===== src/rtl/elevator_pkg.sv =====
// Shared types and constants for the elevator controller slice.
package elevator_pkg;

  localparam int unsigned FLOOR_W            = 5;
  localparam int unsigned FLOOR_MIN          = 1;
  localparam int unsigned NUM_FLOORS_DEFAULT = 9;

  typedef enum logic [1:0] {
    IDLE,
    MOVE_UP,
    MOVE_DOWN,
    DOOR_OPEN
  } state_e;

  function automatic int unsigned max_u(input int unsigned a, input int unsigned b);
    return (a > b) ? a : b;
  endfunction

endpackage


===== src/rtl/elevator_timer.sv =====
// Up-counter that pulses done on its last tick and restarts from zero.
module elevator_timer #(
  parameter int unsigned TICKS = 4,
  parameter int unsigned W     = 3
) (
  input  logic clk,
  input  logic rst,
  input  logic en,
  input  logic clr,
  output logic done
);

  logic [W-1:0] cnt;

  assign done = en && (cnt == W'(TICKS - 1));

  always_ff @(posedge clk) begin
    if (rst || clr) begin
      cnt <= '0;
    end else if (en) begin
      cnt <= done ? '0 : cnt + W'(1);
    end
  end

endmodule


===== src/rtl/elevator_ctrl.sv =====
// SCAN-scheduled elevator controller: latches calls, times travel and door dwell,
// and reports the current floor to the display stage.
module elevator_ctrl
  import elevator_pkg::*;
#(
  parameter int unsigned NUM_FLOORS      = NUM_FLOORS_DEFAULT,
  parameter int unsigned TICKS_PER_FLOOR = 50_000_000,
  parameter int unsigned DOOR_TICKS      = 100_000_000
) (
  input  logic                  clk,
  input  logic                  rst,
  input  logic [NUM_FLOORS-1:0] req,
  output logic [FLOOR_W-1:0]    floor,
  output logic                  door_open,
  output logic                  moving,
  output logic                  dir_up,
  output logic [NUM_FLOORS-1:0] pending
);

  localparam int unsigned TIMER_W = $clog2(max_u(TICKS_PER_FLOOR, DOOR_TICKS) + 1);

  state_e                  state;
  logic [NUM_FLOORS-1:0]   eff, cur_bit, nxt_bit, clr_mask;
  logic [FLOOR_W-1:0]      nxt_floor;
  logic                    above, below, here, here_nxt, ahead_nxt;
  logic                    in_move, in_door, travel_done, door_done;

  assign in_move   = (state == MOVE_UP) || (state == MOVE_DOWN);
  assign in_door   = (state == DOOR_OPEN);
  assign eff       = pending | req;
  assign nxt_floor = (state == MOVE_DOWN) ? floor - FLOOR_W'(1) : floor + FLOOR_W'(1);

  // Call scan relative to the current floor and to the floor reached at terminal count.
  always_comb begin
    above     = 1'b0;
    below     = 1'b0;
    ahead_nxt = 1'b0;
    cur_bit   = '0;
    nxt_bit   = '0;
    for (int i = 0; i < int'(NUM_FLOORS); i++) begin
      cur_bit[i] = (i + 1 == int'(floor));
      nxt_bit[i] = (i + 1 == int'(nxt_floor));
      if (eff[i] && (i + 1 > int'(floor))) above = 1'b1;
      if (eff[i] && (i + 1 < int'(floor))) below = 1'b1;
      if (eff[i] && ((state == MOVE_DOWN) ? (i + 1 < int'(nxt_floor))
                                          : (i + 1 > int'(nxt_floor)))) ahead_nxt = 1'b1;
    end
  end

  assign here     = |(eff & cur_bit);
  assign here_nxt = |(eff & nxt_bit);

  // Door state keeps clearing the current floor so repeat presses are absorbed.
  always_comb begin
    clr_mask = '0;
    case (state)
      IDLE:              if (here) clr_mask = cur_bit;
      MOVE_UP, MOVE_DOWN: if (travel_done && here_nxt) clr_mask = nxt_bit;
      DOOR_OPEN:         clr_mask = cur_bit;
      default:           clr_mask = '0;
    endcase
  end

  elevator_timer #(
    .TICKS (TICKS_PER_FLOOR),
    .W     (TIMER_W)
  ) u_travel_timer (
    .clk  (clk),
    .rst  (rst),
    .en   (in_move),
    .clr  (!in_move),
    .done (travel_done)
  );

  elevator_timer #(
    .TICKS (DOOR_TICKS),
    .W     (TIMER_W)
  ) u_door_timer (
    .clk  (clk),
    .rst  (rst),
    .en   (in_door),
    .clr  (!in_door),
    .done (door_done)
  );

  always_ff @(posedge clk) begin
    if (rst) begin
      state     <= IDLE;
      floor     <= FLOOR_W'(FLOOR_MIN);
      door_open <= 1'b0;
      moving    <= 1'b0;
      dir_up    <= 1'b1;
      pending   <= '0;
    end else begin
      pending <= eff & ~clr_mask;
      case (state)
        IDLE: begin
          if (here) begin
            state     <= DOOR_OPEN;
            door_open <= 1'b1;
          end else if (above && (dir_up || !below)) begin
            state  <= MOVE_UP;
            moving <= 1'b1;
            dir_up <= 1'b1;
          end else if (below) begin
            state  <= MOVE_DOWN;
            moving <= 1'b1;
            dir_up <= 1'b0;
          end
        end
        MOVE_UP, MOVE_DOWN: begin
          if (travel_done) begin
            floor <= nxt_floor;
            if (here_nxt) begin
              state     <= DOOR_OPEN;
              moving    <= 1'b0;
              door_open <= 1'b1;
            end else if (!ahead_nxt) begin
              state  <= IDLE;
              moving <= 1'b0;
            end
          end
        end
        DOOR_OPEN: begin
          if (door_done) begin
            state     <= IDLE;
            door_open <= 1'b0;
          end
        end
        default: state <= IDLE;
      endcase
    end
  end

endmodule


===== config.mk =====
export PLATFORM = asap7
export DESIGN_NAME = elevator_ctrl
export DESIGN_NICKNAME = d
export VERILOG_FILES = /design/src/rtl/elevator_pkg.sv /design/src/rtl/elevator_timer.sv /design/src/rtl/elevator_ctrl.sv
export SDC_FILE = /design/constraint.sdc
export NUM_CORES = 1
export LEC_CHECK = 0
export BUFFER_PORTS_ARGS = -buffer_cell BUFx2_ASAP7_75t_R
export CAP_MARGIN = 20
export CORE_MARGIN = 1
export CORE_UTILIZATION = 40
export CORNER = TC
export DETAILED_ROUTE_END_ITERATION = 10
export PLACE_DENSITY_LB_ADDON = 0.1
export SLEW_MARGIN = 20
export SYNTH_ARGS = -nofsm -noshare
export SYNTH_HDL_FRONTEND = slang
export SYNTH_SLANG_ARGS = --single-unit

===== constraint.sdc =====
# times in ps, capacitances in fF
create_clock -name clk -period 600 [get_ports clk]
set_input_delay 90 -clock clk [delete_from_list [all_inputs] [get_ports clk]]
set_output_delay 90 -clock clk [all_outputs]
set_load 5 [all_outputs]

==> flow_summary.toml, run 1 <==
[die]
die_y_um = 14.9
die_w_um = 14.9
ios = 28
dieArea_um2 = 221
initial_core_util_pct = 40.7
rows = 47
core_um2 = 163

[worst_setup_path]
critPathKind = "reg -> reg"
setup.worst_path.start_class = "flop"
path_common_cell = "OR3x1"
path_cells = "OR5x1 > OR5x1 > OR4x1 > OR3x1 > OR3x1 > OR2x2 > OR3x1 > XOR2x2 > AND2x4"
cp-end-kind = "flop"
crit_required_ps = 654
cp_top_family = "simple AND/OR/NAND/NOR gates"
critPathMaxStageDelay_ps = 70
worstPathArrival_ps = 544
cp_num_cells = 9
rr_worst_depth = 9
cp_slowest_cell = "DFFHQNx1"
path_max_fanout = 8
cp_num_buf_inv = 0

[finish]
postLayoutCoreUtil_pct = 43.9
layout_commonest_cell = "DFFHQNx1"
drive_gt1_share_pct = 32.7
diodes = 0
nets = 566
final_cell_mix = "DFFHQNx1, NAND2x1, AND3x1, OR3x1, INVx1"
syn_to_final_growth_pct = 7.85

[clock_network]
clk_latency_ps = 65
cts_hold_buffers = 0
tritoncts = "done"
post-cts-setup-buffers = 0
clock_sink_count = 73
cts_root_buf = "BUFx4"
cts_buffers = 9
cts.htree.levels = 3
max-clock-path-buffers = 2
ctsResizeCount = 0
path_clk_slew_ps = 24

[timing]
slew_viol_final = 0
grt_setup_unrepaired = "no"
finalWorstSetupSlack_ps = 110
setup_tns_ps = 0
min_period_over_period_pct = 81.7
timing.fmax_mhz = 2040
hold_viol_final = 0
hold_ws_ps = 50.7
fin_crit_ps = 490
skew_ps = 4.73
worst_pin_slew_ps = 136
finalSetupViolCount = 0
relSlewSlack_pct = 57.5

[power]
seqPwrFrac_pct = 40.4
power_uw = 392
p_sw_uw = 127
power.leakage_uw = 0.0662
peakVddDrop_uv = 1510
clkPwrFrac_pct = 29.4
internal-power_uw = 265
power.density_nw_per_um2 = 5480
combPwrFrac_pct = 30.1
p_sw_share_pct = 32.3

[drt]
dr.pass1.iters = 4
wl_mm = 1.36
routed-via-count = 4893
vias_per_cell = 7.48
first_iter_violations = 156
antenna_left = 0
drc = 0
routedWlPerCell_um = 2.07

[place]
place_congestion = 0.575
portBuffers = 27
place_ws_ps = 113
hpwl_um = 993

[logic_synthesis]
syn_nets = 550
syn_area_um2 = 66.3
synth-simple-area-share_pct = 33.8
synthFlopType = "DFFHQNx1"
ys_seq_area_share_pct = 32.1
syn_inst = 539
synth_area_per_cell_um2 = 0.123
synth_compound_area_share_pct = 23.0
synth_xor_area_share_pct = 5.08
synthAdderAreaFrac_pct = 0
async_flop_share_pct = 0
yosys_warnings = 1
synth_comb_area_leader = "simple AND/OR/NAND/NOR gates"
synth_seq_cells = 73
synth_cell_types = 36

[global_route]
grt_first_pass_wirelength_mm = 2.23
grt_usage_pct = 7.67
globalRouteOverflowTotal = 0
m2_usage_pct = 18.7
grt_max_degree = 26
top_usage_layer = "M2"
first_global_vias = 4505
grt_util_m4_pct = 2.91
grt.m3_usage_pct = 14.2

[status]
status = "finished clean"

[run]
drv_cap = 0

[min_path]
min-delay-path-class = "in -> reg"
holdPathStages = 2
[synth_stat cells (all sizes together), types with 2 or more instances]
master   n  share of area (%)
OR4     16                2.5
AND2    32                4.3
XOR2    11                2.7
BUF     28                3.2
AND3    47                6.2
AO31     3                1.1
OAI21   30                5.3
AOI221   2               0.62
AO21    22                2.9
OA211   22                3.9
AND5     2               0.35
OR2     20                2.6
NOR2     8                1.1
DFFHQN  73                 32
OA22     2               0.44
NAND3    3               0.73
NAND2   54                7.1
OR3     43                5.7
INV     42                2.8
AND4     7                1.1
OR5     10                1.8
OAI22    2               0.44
NOR3     2               0.48
AO32    10                1.8
XNOR2   10                2.4
OA21    30                4.6
[final timing paths]
check,endpoint,from,slack (ps)
hold / removal,dir_up,rst,51
setup reg to reg,u_travel_timer.cnt[25],u_travel_timer.cnt[0],110
setup / recovery,u_travel_timer.cnt[25],u_travel_timer.cnt[0],110
hold reg to reg,u_travel_timer.cnt[4],u_travel_timer.cnt[4],66
[cell families (layout without fill, tap and decap cells)]
logic type | Yosys count | after routing
AND/OR/NAND/NOR | 244 | 244
buffers and inverters | 70 | 91
flip-flops | 73 | 73
XOR/XNOR | 21 | 21
AO/OA/AOI/OAI | 131 | 131
[per-stage QoR]
step / cells / cell area [um2]
finish: 654 / 71.5
global route: 654 / 71.5
CTS: 654 / 71.5
detailed placement: 638 / 69.5
global placement: 638 / 69.5
floorplan: 539 / 66.3
[per-layer routing]
metal  wire length (um)  up-vias  share of wire [%]
M1                    -     1957                  -
M2                  602     2684                 44
M3                  626      220                 46
M4                  102       32                7.5
M5                   25        0                1.8
M6                    0        0                  0
M7                    0        -                  0
[power by group through the flow]
stage | registers (uW) | logic [uW] | clock network (uW)
6_report | 159 | 118 | 115
5_1_grt | 159 | 124 | 122
4_1_cts | 159 | 118 | 118
3_5_place_dp | 165 | 118 | 0
3_3_place_gp | 165 | 118 | 0
2_1_floorplan | 164 | 104 | 0
[state kept, by name (all words and copies together) (netlist names)]
signal and cells:
dir_up 1, door_open 1, u_door_timer.cnt 27, state 2, u_travel_timer.cnt 27, pending 9
floor 5, moving 1
[layout make-up]
| class | count | area (um2) |
|---|---|---|
| clock buffer | 14 | 1.91 |
| timing repair buffer | 33 | 2.49 |
| clock inverter | 2 | 0.175 |
| inverter | 42 | 1.84 |
| multi-input combinational | 396 | 41.1 |
| fill | 833 | 91.5 |
| sequential | 73 | 21.3 |
| tap | 94 | 2.74 |
(Power assumes the default switching activity.)
==> run 2: changes to the inputs <==
--- a/config.mk
+++ b/config.mk
@@ -5,6 +5,7 @@
 export SDC_FILE = /design/constraint.sdc
 export NUM_CORES = 1
 export LEC_CHECK = 0
+export ABC_AREA = 1
 export BUFFER_PORTS_ARGS = -buffer_cell BUFx2_ASAP7_75t_R
 export CAP_MARGIN = 20
 export CORE_MARGIN = 1
==> constraint.sdc (replaced) <==
# times in ps, capacitances in fF
create_clock -name clk -period 430 [get_ports clk]
set_input_delay 64.5 -clock clk [delete_from_list [all_inputs] [get_ports clk]]
set_output_delay 64.5 -clock clk [all_outputs]
set_load 5 [all_outputs]
==> flow_summary.toml, run 2 <==
[status]
status = "finished clean"

[finish]
num-fill-cells = 1026
top_regs = "u_door_timer.cnt: 27 flops, u_travel_timer.cnt: 27 flops, pending: 9 flops"
layout_commonest_cell = "INVx1"
nets = 741
syn_to_final_growth_pct = 8.68
diodes = 0
fin_cells = 837
final_cell_mix = "INVx1, NAND2x1, NOR2x1, DFFHQNx1, AND3x1"
postLayoutCoreUtil_pct = 44.5
drive_gt1_share_pct = 20.8

[drt]
m3_length_um = 755
dr.pass1.iters = 4
drc = 0
wl_mm = 1.66
wl_m2_um = 723
routed-via-count = 5699
vias_per_cell = 6.81
antenna_left = 0
wl_m4_um = 140
first_iter_violations = 122
routedWlPerCell_um = 1.98

[power]
peakVddDrop_uv = 2890
power_uw = 744
power.leakage_uw = 0.0754
power.density_nw_per_um2 = 8650

[worst_setup_path]
path_cells = "BUFx3 > NAND2x2 > NOR2x2 > OAI21x1 > AOI21x1 > NAND2x2 > NOR3x1 > INVx2 > OAI21x1 > NOR2x2 > NAND3x1 > AOI21x1 > OAI21x1 > AOI21x1"
r2r_end = "state[1]"
setup.worst_path.start_class = "flop"
critPathMaxStageDelay_ps = 82
rrSetupSlack_ps = 17
path_max_fanout = 7
cp_slowest_cell = "DFFHQNx2"
r2r_start = "floor[1]"
rr_worst_depth = 14
worstPathArrival_ps = 465
crit_required_ps = 481
cp_top_family = "simple AND/OR/NAND/NOR gates"
cp-end-kind = "flop"
critPathKind = "reg -> reg"
cp_num_buf_inv = 2

[timing]
relSlewSlack_pct = 65.4
finalSetupViolCount = 0
grt_setup_unrepaired = "no"
worst_pin_slew_ps = 111
setup_tns_ps = 0
min_period_over_period_pct = 96.1
fin_crit_ps = 413
timing.fmax_mhz = 2420
hold_viol_final = 0
slew_viol_final = 0
skew_ps = 5.36

[min_path]
holdPathStages = 2
worstHoldStart = "rst"
min-delay-path-class = "in -> reg"
whs_endpoint = "state[1]"

[die]
initial_core_util_pct = 40.9
rows = 51
ios = 28
core_um2 = 193
die_y_um = 16.1
dieArea_um2 = 258
die_w_um = 16.1

[clock_network]
clock_sink_count = 73
clk_latency_ps = 66
max-clock-path-buffers = 2
cts_root_buf = "BUFx4"
cts_buffers = 9
cts_hold_buffers = 0
cts.htree.levels = 3
tritoncts = "done"
path_clk_slew_ps = 26

[global_route]
first_global_vias = 5267
grt_usage_pct = 7.93
grt_first_pass_wirelength_mm = 2.64
globalRouteOverflowTotal = 0
grt_max_degree = 14

[logic_synthesis]
synth_cell_types = 35
ys_top_cells_by_area = "DFFHQNx1, NAND2x1, NOR2x1, INVx1, OAI21x1"
ys_seq_area_share_pct = 26.9
yosysTopAreaCellShare_pct = 26.9
synth_area_per_cell_um2 = 0.115
synthFlopType = "DFFHQNx1"
syn_area_um2 = 79.2
synth_seq_cells = 73
synth.most_common_cell = "INVx1"
synth_top_cell_by_area = "DFFHQNx1"
syn_inst = 687
yosys_warnings = 1
syn_nets = 698
async_flop_share_pct = 0
ys_top_cells_by_count = "INVx1, NAND2x1, NOR2x1, DFFHQNx1, AND3x1"

[place]
portBuffers = 27
place_congestion = 0.585
hpwl_mm = 1.34
dpl.cell_count = 819

[run]
drv_cap = 0
==> run 2: changes by cell type in the layout (fill, tap and decap cells not counted), moves of 13 or more <==
cell,previous run,this run
OR3x1,43,13
OA211x2,22,3
BUFx3,6,20
OR2x2,20,2
NAND3x1,3,21
INVx1,42,113
NAND2x2,0,15
AND2x2,31,18
AOI21x1,0,31
NAND2x1,54,81
NOR2x1,8,79
==> run 2: where the power goes <==
part,switching [uW],leakage (uW),internal (uW)
logic,240,0.0566,120
registers,9.85,0.0162,216
clock network,80.5,0.00263,78.0
==> run 2: area by class of cell <==
type	count	area [um2]	share of cell area [%]
clock inverters	4	0.379	0.441
flip-flops and latches	73	21.3	24.8
repair buffers	48	3.86	4.49
inverters	121	5.50	6.39
clock buffers	12	1.63	1.90
well taps	102	2.97	3.46
multi-input cells	477	50.4	58.5
==> run 2: how the worst max path moves through the flow <==
stage	from	slack (ps)	end	depth (start not counted)
finish	floor[1]	17	state[1]	14
global route	floor[1]	0.4	state[0]	14
global placement	state[1]	12	moving	14
CTS	floor[1]	8	state[1]	13
floorplan	state[1]	50	moving	15
detailed placement	state[1]	8	state[1]	14
==> run 2: repair_timing <==
action,in CTS,in global routing
resized for setup,0,2
setup endpoints to repair,0,6
setup buffers,0,2
==> run 2: layer usage <==
metal  vias up  share of wire (%)  GRT usage, %
M6           0                  0             0
M2        3071                 44          19.6
M1        2328                  -             -
M5           0                2.2          1.97
M4          37                8.5          2.27
M3         263                 46          14.9
M7           -                  0             0
==> run 2: through the flow <==
step	worst slack, ps	hold slack (ps)	area, um2
floorplan	50.4	51.4	79.2
global placement	11.5	53.9	83.8
detailed placement	7.95	55.2	83.8
CTS	8.09	30.0	85.8
global route	0.450	27.1	86.0
finish	16.6	29.2	86.0
==> run 2: logic make-up after synthesis <==
family                    synth area share, %
and+or+nand+nor                          43.0
DFF                                      26.9
AOI/OAI and AO/OA                        19.0
xor gates and xnor gates                 1.62
buffers and inverters                    9.49
==> run 3: changes to the inputs <==
--- a/config.mk
+++ b/config.mk
@@ -9,7 +9,7 @@
 export BUFFER_PORTS_ARGS = -buffer_cell BUFx2_ASAP7_75t_R
 export CAP_MARGIN = 20
 export CORE_MARGIN = 1
-export CORE_UTILIZATION = 40
+export CORE_UTILIZATION = 56
 export CORNER = TC
 export DETAILED_ROUTE_END_ITERATION = 10
 export PLACE_DENSITY_LB_ADDON = 0.1
==> flow_summary.toml, run 3 (same netlist as run 2, synthesis figures left out) <==
[status]
status = "finished clean"

[die]
dieArea_um2 = 193
rows = 43
core_um2 = 137
die_w_um = 13.9
initial_core_util_pct = 57.7
ios = 28
die_y_um = 13.9

[timing]
hold_viol_final = 0
skew_ps = 4.50
fin_crit_ps = 411
finalSetupViolCount = 0
worst_pin_slew_ps = 77.8
min_period_over_period_pct = 95.7
timing.fmax_mhz = 2430
relSlewSlack_pct = 75.7
slew_viol_final = 0
setup_tns_ps = 0
grt_setup_unrepaired = "no"

[run]
drv_cap = 0

[finish]
top_regs = "u_door_timer.cnt: 27 flops, u_travel_timer.cnt: 27 flops, pending: 9 flops"
diodes = 0
syn_to_final_growth_pct = 7.63
drive_gt1_share_pct = 20.8
postLayoutCoreUtil_pct = 62.0
nets = 739
stdcell_area_um2 = 85.2
final_cell_mix = "INVx1, NOR2x1, NAND2x1, DFFHQNx1, AND3x1"
fin_cells = 818
layout_commonest_cell = "INVx1"

[global_route]
grt_max_degree = 14
grt_usage_pct = 10.2
first_global_vias = 5350
grt_first_pass_wirelength_mm = 2.56
globalRouteOverflowTotal = 0

[worst_setup_path]
cp_num_buf_inv = 2
critPathMaxStageDelay_ps = 67
cp_slowest_cell = "DFFHQNx1"
crit_required_ps = 481
cp-end-kind = "flop"
setup.worst_path.start_class = "flop"
path_max_fanout = 13
critPathKind = "reg -> reg"
path_cells = "BUFx6f > XOR2x2 > XOR2x2 > AOI21x1 > NAND2x2 > NOR2x2 > NOR2x1 > OAI21x1 > NAND3x1 > INVx1 > AOI21x1 > OAI21x1 > AOI21x1"
worstPathArrival_ps = 462
path_common_cell = "AOI21x1"
cp_top_family = "compound AO/OA/AOI/OAI gates"

[clock_network]
ctsResizeCount = 0
cts.htree.levels = 3
clk_latency_ps = 65
cts_buffers = 9
post-cts-setup-buffers = 0
tritoncts = "done"
cts_hold_buffers = 0
clock_sink_count = 73
max-clock-path-buffers = 2
path_clk_slew_ps = 23
cts_root_buf = "BUFx4"

[drt]
wl_mm = 1.55
first_iter_violations = 65
dr.pass1.iters = 4
routed-via-count = 5745
drc = 0
vias_per_cell = 7.02
antenna_left = 0
routedWlPerCell_um = 1.89

[place]
dpl_cell_area_um2 = 83.3
portBuffers = 27
dpl.cell_count = 803
place_congestion = 0.608
hpwl_mm = 1.26

[power]
power.density_nw_per_um2 = 8540
power.leakage_uw = 0.0746
power_uw = 727
peakVddDrop_uv = 2910

[min_path]
min-delay-path-class = "in -> reg"
[run 3: final cells by class]
type                       count  area [um2]
fill                         766        52.1
multi-input combinational    477        50.5
sequential                    73        21.3
inverter                     121        5.50
timing repair buffer          46        3.69
tap                           86        2.51
clock buffer                  14        1.63
clock inverter                 1      0.0729
[run 3: routing by layer]
layer / wire length (um) / GRT usage, %
M2: 622 / 24.3
M7: 0 / 0
M4: 154 / 3.20
M6: 0 / 0
M3: 731 / 19.8
M5: 38 / 2.72
[run 3: report_power, final]
part	internal [uW]	switching (uW)
Combinational	120	244
Clock	68.6	69.3
Sequential	216	9.74
[run 3: worst register-to-register path: stages (launching register included)]
cell and delay [ps]:
DFFHQNx1 67, BUFx6f 35, XOR2x2 35, XOR2x2 47
AOI21x1 33, NAND2x2 34, NOR2x2 22, NOR2x1 15
OAI21x1 13, NAND3x1 25, INVx1 14, AOI21x1 26
OAI21x1 17, AOI21x1 14
[run 3: final timing paths]
kind,startpoint,endpoint,slack [ps],cells after the start
max,floor[0],state[0],19,13
min,rst,state[1],29,2
max reg2reg,floor[0],state[0],19,13
min reg2reg,door_open,door_open,54,1
[run 3: through the flow]
step                worst slack (ps)  hold slack [ps]
finish                          18.6             28.5
global route                    3.10             26.6
CTS                             13.0             30.6
detailed placement              13.3             54.4
global placement                20.8             54.2
floorplan                       50.4             51.4
